### config.mk
export PLATFORM = asap7
export DESIGN_NAME = pipe_stage_reg
export DESIGN_NICKNAME = d
export VERILOG_FILES = /design/src/rtl/pipe_stage_reg.sv
export SDC_FILE = /design/constraint.sdc
export NUM_CORES = 1
export LEC_CHECK = 0
export BUFFER_PORTS_ARGS = -buffer_cell BUFx4_ASAP7_75t_R
export CORE_MARGIN = 1
export CORE_UTILIZATION = 49
export CORNER = BC
export CTS_CLUSTER_DIAMETER = 5
export CTS_CLUSTER_SIZE = 40
export DETAILED_ROUTE_END_ITERATION = 8
export PLACE_DENSITY = 0.87
export SYNTH_ARGS = -nofsm -noshare
export SYNTH_HDL_FRONTEND = slang
export SYNTH_SLANG_ARGS = --single-unit
### constraint.sdc
# times in ps, capacitances in fF
create_clock -name clk -period 120 [get_ports clk]
set_input_delay 24 -clock clk [delete_from_list [all_inputs] [get_ports clk]]
set_output_delay 24 -clock clk [all_outputs]
set_load 1 [all_outputs]
### src/rtl/pipe_stage_reg.sv
// Parametrised inter-stage pipeline register with valid bit, stall/flush, occupancy.
// Ports: clk, reset, data_in, valid_in, stall, flush -> data_out, valid_out, nop, occupancy
// Optional PIPE_STAGE_PERF_EN adds bubble_cnt[31:0] and flush_cnt[15:0].
module pipe_stage_reg #(
  parameter int unsigned      WIDTH      = 32,
  parameter int unsigned      STAGES     = 1,
  parameter logic [WIDTH-1:0] BUBBLE_VAL = '0,
  parameter bit               STALL_MODE = 1'b0
) (
  input  logic                         clk,
  input  logic                         reset,
  input  logic [WIDTH-1:0]             data_in,
  input  logic                         valid_in,
  input  logic                         stall,
  input  logic                         flush,
  output logic [WIDTH-1:0]             data_out,
  output logic                         valid_out,
  output logic                         nop,
`ifdef PIPE_STAGE_PERF_EN
  output logic [$clog2(STAGES+1)-1:0]  occupancy,
  output logic [31:0]                  bubble_cnt,
  output logic [15:0]                  flush_cnt
`else
  output logic [$clog2(STAGES+1)-1:0]  occupancy
`endif
);

  localparam int unsigned OW = $clog2(STAGES+1);

  logic [WIDTH-1:0]  data_q [STAGES];
  logic [WIDTH-1:0]  data_n [STAGES];
  logic [STAGES-1:0] vld_q;
  logic [STAGES-1:0] vld_n;
  logic [OW-1:0]     occ_q;
  logic [OW-1:0]     occ_n;
  logic              nop_q;
  logic              hold;
  logic              take;

  assign hold = stall && (STALL_MODE == 1'b0);
  assign take = valid_in && !stall;

  always_comb begin
    data_n = data_q;
    vld_n  = vld_q;
    if (flush) begin
      for (int i = 0; i < STAGES; i++) begin
        data_n[i] = BUBBLE_VAL;
      end
      vld_n = '0;
    end else if (!hold) begin
      // Bubble-mode stall lands here with take=0: slot 0 gets a bubble.
      data_n[0] = take ? data_in : BUBBLE_VAL;
      vld_n[0]  = take;
      for (int i = 1; i < STAGES; i++) begin
        data_n[i] = data_q[i-1];
        vld_n[i]  = vld_q[i-1];
      end
    end
  end

  always_comb begin
    occ_n = '0;
    for (int i = 0; i < STAGES; i++) begin
      occ_n = occ_n + OW'(vld_n[i]);
    end
  end

  always_ff @(posedge clk) begin
    if (reset) begin
      for (int i = 0; i < STAGES; i++) begin
        data_q[i] <= BUBBLE_VAL;
      end
      vld_q <= '0;
      occ_q <= '0;
      nop_q <= 1'b1;
    end else begin
      data_q <= data_n;
      vld_q  <= vld_n;
      occ_q  <= occ_n;
      nop_q  <= ~vld_n[STAGES-1];
    end
  end

  assign data_out  = data_q[STAGES-1];
  assign valid_out = vld_q[STAGES-1];
  assign nop       = nop_q;
  assign occupancy = occ_q;

`ifdef PIPE_STAGE_PERF_EN
  always_ff @(posedge clk) begin
    if (reset) begin
      bubble_cnt <= '0;
      flush_cnt  <= '0;
    end else begin
      if (!valid_out && bubble_cnt != 32'hFFFF_FFFF) begin
        bubble_cnt <= bubble_cnt + 32'd1;
      end
      if (flush && flush_cnt != 16'hFFFF) begin
        flush_cnt <= flush_cnt + 16'd1;
      end
    end
  end
`endif

endmodule

==> impl_metrics.csv, run 1 <==
group,metric,value,unit
synthesis,ys_seq_elements,34,
clocking,root_buffer,"BUFx2",
routing,firstDrtPassIters,2,
final_layout,layout.cells.non_filler,312,
power_and_ir_drop,p_total,0.000861,W
timing,setup_ws,-6.27,ps
setup_path,worst_path_max_delay_cell,"DFFHQNx1",
timing,max_slew_margin,83.8,%
final_layout,final_cell_area,32.4,um2
final_layout,final_util,75.2,%
routing,first_iter_violations,7,
clocking,clk_pin_slew,23,ps
min_path,hold_class,"primary input to flip-flop",
final_layout,area_growth,47.0,%
synthesis,async_flop_share,0,%
timing,worst_pin_slew,51.8,ps
routing,ant_nets,0,
flow_run,maxCapViolations,0,
clocking,cts_buffer_depth,2,
power_and_ir_drop,vdd_drop_max,7.33,mV
timing,clock_skew,1.81,ps
place,routabilityCongestion,0.497,
status,status,"finished with violations",
timing,max_clock_freq,7920,MHz
routing,finalWirelength,463,um
grt,grt_pass1_vias,1778,
timing,finalHoldViolations,0,
place,port_buffers,71,
timing,fin_crit,126,ps
setup_path,cp-end-kind,"output pin",
timing,rsz0062_at_grt,"yes",
setup_path,required,96,ps
synthesis,syn_inst,183,
routing,via_per_inst,5.67,
clocking,clk_latency,37,ps
setup_path,startpoint_type,"flip-flop",
final_layout,post_route_cells_drive_above_1_share,62.5,%
power_and_ir_drop,power_density,26600,nW/um2
setup_path,cp_cell_sequence,"INVx2 -> BUFx4f",
status,violations,"negative setup slack",
timing,post-route-period-util,105,%
setup_path,path_class,"flip-flop to output pin",
grt,grt_max_degree,34,
synthesis,postSynthAreaPerCell,0.120,um2
clocking,h-tree-depth,2,
routing,avgRoutedWirePerCell,1.48,um
place,placedInstanceArea,30.0,um2
die,die_y,8.70,um
grt,grt_overflow,0,
setup_path,cpPeakStageDelay,41,ps
synthesis,ys_types,11,
synthesis,synth.area.top_cells,"DFFHQNx1, OA21x2, AND2x2",
routing,drc_errors,0,
final_layout,final_net_count,300,
timing,setup-violations-final,35,
place,hpwlAfterDp,329,um
die,io_pins,72,
setup_path,critPathBufInv,2,
synthesis,syn-cell-area,22.0,um2
synthesis,ys_warn_count,1,
synthesis,synth_common_cells,"AND2x2, DFFHQNx1, INVx1",
grt,track_usage,7.92,%
setup_path,reg2reg_slack,13,ps
synthesis,synth_ff_type,"DFFHQNx1",
timing,slew_viol_final,0,
timing,whs,13.9,ps
grt,grt_pass1_wl,759,um
die,row_count,24,
die,die_area,75.7,um2
clocking,cts_buffers,5,
die,die_x,8.70,um
die,start_util,51.2,%
power_and_ir_drop,p_leak,24.2,nW
synthesis,synth_top_area_cell,"DFFHQNx1",
clocking,hold_buffers,0,
clocking,cts_sinks,34,
clocking,cts_tree,"built",
final_layout,antenna_cells,0,
setup_path,critPathTopFamily,"flip-flops",
synthesis,yosysSeqAreaShare,45.0,%
die,core-area,43.0,um2
routing,num_vias,1769,
setup_path,cp.arrival,102,ps
setup_path,worstPathMaxFanout,3,
synthesis,synth_nets,220,
synthesis,synth_top_area_share,45.0,%
place,placed_cells_incl_taps,293,
cell usage in the layout, fill, tap and decap left out:
master    netlist  final
OA21x2         33     33
DFFHQNx1       34     34
AND2x2         34     34
BUFx4f          0     34
BUFx12          0      1
BUFx6f          3      5
INVx4           1      1
INVx2           0      3
OAI21x1         1      1
BUFx3           1     12
AND3x1         32     32
INVx1          34     31
BUFx2           9      6
NOR2x1          1      1
BUFx4           0     36
worst paths after layout:
kind,startpoint,endpoint,cells after the start
max,occupancy$_SDFF_PP0_,occupancy,2
min,data_in[14],data_out[14]$_SDFFE_PP0N_,3
max reg2reg,data_out[9]$_SDFFE_PP0N_,data_out[9]$_SDFFE_PP0N_,5
min reg2reg,occupancy$_SDFF_PP0_,nop$_SDFF_PP1_,3
worst register-to-register path, delay by kind of cell, from the launching register on:
family / cells / stage delay, ps
flops: 1 / 37
buf+inv: 3 / 36
compound gates: 1 / 15
simple gates: 1 / 14
layer usage:
metal  GRT usage, %  wire length, um
M2             14.7              160
M3             15.3              220
M4             4.32               42
M5             4.69               39
M6                0                0
M7                0                0
logic make-up (layout without fill, tap and decap cells):
group | Yosys count | in the layout | share of synthesized area [%]
compound gates | 34 | 34 | 15.8
buf+inv | 48 | 129 | 12.5
flops | 34 | 34 | 45.0
simple gates | 67 | 67 | 26.6
sequential cells by signal (all words and copies together) (netlist names):
name,flops
occupancy,1
nop,1
data_out,32
area by class of cell:
class                           instances  area (um2)
Fill cell                             214        10.7
Multi-Input combinational cell        101        9.35
Clock buffer                            8       0.787
Sequential cell                        34        9.91
Tap cell                               48        1.40
Timing Repair Buffer                   86        9.30
Inverter                               35        1.62
metrics by stage:
step                      setup WS (ps)  TNS (ps)
final                             -6.27      -130
after global routing              -11.0      -315
after CTS                         -6.90      -155
after detailed placement          -2.72     -42.2
after global placement            -1.08     -15.3
after floorplan                    21.3         0
where the power goes:
| group | leakage [nW] | switching (W) | internal (W) |
|---|---|---|---|
| sequential | 5.56 | 0.00000271 | 0.000435 |
| combinational | 18.1 | 0.0000537 | 0.0000837 |
| clock | 0.576 | 0.000143 | 0.000143 |
what timing repair did:
item                                    in CTS  in global routing
endpoints found under the setup margin      35                 35
gates resized for setup                     36                  4
setup buffers                                5                  6
(Power assumes the default switching activity.)
==> run 2, diff against run 1 <==
==> constraint.sdc (replaced) <==
# times in ps, capacitances in fF
create_clock -name clk -period 120 [get_ports clk]
set_input_delay 12 -clock clk [delete_from_list [all_inputs] [get_ports clk]]
set_output_delay 12 -clock clk [all_outputs]
set_load 1 [all_outputs]
==> impl_metrics.csv, run 2 (synthesis results as in run 1) <==
group,metric,value,unit
status,status,"finished, final reports clean",
clocking,clk_pin_slew,24,ps
final_layout,final_cell_mix,"BUFx4, AND2x2, DFFHQNx1",
die,start_util,51.2,%
setup_path,cpPeakStageDelay,41,ps
place,port_buffers,71,
die,io_pins,72,
routing,via_per_inst,5.49,
timing,clock_skew,1.11,ps
routing,dr_wl_m3,206,um
clocking,root_buffer,"BUFx2",
final_layout,layout_commonest_cell,"BUFx4",
power_and_ir_drop,p_total,0.000799,W
timing,post-route-period-util,99.0,%
min_path,hold_start,"data_in[3]",
power_and_ir_drop,clockPowerShare,27.9,%
grt,grt_pass1_vias,1621,
grt,track_usage,7.31,%
timing,fin_crit,119,ps
timing,finalHoldViolations,0,
place,hpwlAfterDp,325,um
clocking,cts_sinks,34,
final_layout,layout.cells.non_filler,314,
setup_path,cp-end-kind,"output pin",
grt,grt_max_degree,34,
routing,first_iter_violations,25,
setup_path,cp_cell_sequence,"INVx2 -> BUFx4",
power_and_ir_drop,vdd_drop_max,5.82,mV
power_and_ir_drop,seqPwrFrac,54.8,%
flow_run,maxCapViolations,0,
min_path,hold_end,"data_out[3]$_SDFFE_PP0N_",
grt,use_m3,13.1,%
min_path,min_path_cells,3,
die,row_count,24,
power_and_ir_drop,p_leak,23.0,nW
routing,num_vias,1724,
power_and_ir_drop,power_density,25100,nW/um2
setup_path,startpoint_type,"flip-flop",
grt,use_m2,14.2,%
power_and_ir_drop,swShare,24.8,%
clocking,cts_buffers,5,
final_layout,fillers,213,
timing,rsz0062_at_grt,"yes",
timing,worst_pin_slew,54.1,ps
routing,m4_length,46,um
timing,tns,0,ps
place,placed_cells_incl_taps,293,
setup_path,r2r_start,"data_out[10]$_SDFFE_PP0N_",
final_layout,post_route_cells_drive_above_1_share,62.0,%
grt,busiest_layer,"M2",
final_layout,final_net_count,303,
routing,finalWirelength,449,um
power_and_ir_drop,intPower,0.000601,W
routing,wl_m2,159,um
final_layout,antenna_cells,0,
routing,firstDrtPassIters,2,
timing,max_clock_freq,8420,MHz
timing,slew_viol_final,0,
setup_path,r2r_end,"data_out[10]$_SDFFE_PP0N_",
power_and_ir_drop,p_sw,0.000198,W
die,die_area,75.7,um2
clocking,cts_buffer_depth,2,
timing,setup-violations-final,0,
setup_path,path_class,"flip-flop to output pin",
min_path,hold_class,"primary input to flip-flop",
power_and_ir_drop,combPwrFrac,17.3,%
routing,drc_errors,0,
setup_path,worst_path_max_delay_cell,"DFFHQNx1",
grt,grtUsagem4,4.59,%
routing,ant_nets,0,
die,core-area,43.0,um2
clocking,h-tree-depth,2,
clocking,cts_tree,"built",
die,die_x,8.70,um
final_layout,largest_register_ffs,32,
grt,grt_pass1_wl,702,um
setup_path,required,108,ps
place,routabilityCongestion,0.495,
setup_path,reg2reg_slack,25,ps
setup_path,reg2regPathDepth,4,
die,die_y,8.70,um
timing,max_slew_margin,83.1,%
final_layout,area_growth,44.5,%
setup_path,cp.arrival,107,ps
grt,grt_overflow,0,
setup_path,worstPathMaxFanout,3,
clocking,clk_latency,38,ps
routing,avgRoutedWirePerCell,1.43,um
-- run 2: routing by layer --
layer	vias up	share of wire, %
M3	112	46
M4	51	10
M6	0	0
M7	-	0
M1	731	-
M2	830	35
M5	0	8.0
-- run 2: repair_timing --
item	CTS	global route
hold buffers	0	9
hold endpoints to repair	0	9
gates resized for setup	0	19
endpoints found under the setup margin	0	24
setup buffers	0	5
-- run 2: how the worst max path moves through the flow --
stage | to | cells after the start | start | slack (ps)
2_1_floorplan | occupancy$_SDFF_PP0_ | 3 | occupancy$_SDFF_PP0_ | 30
3_3_place_gp | data_out[8]$_SDFFE_PP0N_ | 4 | stall | 12
3_5_place_dp | data_out[22]$_SDFFE_PP0N_ | 4 | stall | 10
4_1_cts | occupancy | 2 | occupancy$_SDFF_PP0_ | 0.2
5_1_grt | occupancy | 2 | occupancy$_SDFF_PP0_ | -3
6_report | occupancy | 2 | occupancy$_SDFF_PP0_ | 1
-- run 2: cell type report --
class                           instances  area (um2)  share of cell area [%]
Sequential cell                        34        9.91                    31.2
Multi-Input combinational cell        101        9.35                    29.4
Timing Repair Buffer                   89        9.01                    28.3
Inverter                               35        1.59                    5.00
Tap cell                               48        1.40                    4.40
Clock buffer                            6       0.481                    1.51
Clock inverter                          1      0.0729                   0.229
-- run 2: worst max-delay path, delay by kind of cell (launching register included) --
| kind | cells | cell delay [ps] |
|---|---|---|
| buffers and inverters | 2 | 27 |
| flip-flops | 1 | 41 |
-- run 2: through the flow --
step / utilization (%) / worst slack, ps / area, um2 / hold WS, ps
final: 73.9 / 1.20 / 31.8 / 2.09
after global routing: 73.9 / -2.96 / 31.8 / 0.0206
after CTS: 70.7 / 0.194 / 30.4 / 1.65
after detailed placement: 69.4 / 10.5 / 29.9 / 44.5
after global placement: 69.4 / 11.8 / 29.9 / 44.3
after floorplan: - / 29.9 / 22.0 / 22.4
-- run 2: power groups by stage --
stage	Combinational, W	Sequential (W)	Clock [W]
2_1_floorplan	0.0000697	0.000455	0
3_3_place_gp	0.000129	0.000455	0
3_5_place_dp	0.000129	0.000455	0
4_1_cts	0.000130	0.000438	0.000225
5_1_grt	0.000144	0.000438	0.000240
6_report	0.000138	0.000438	0.000223
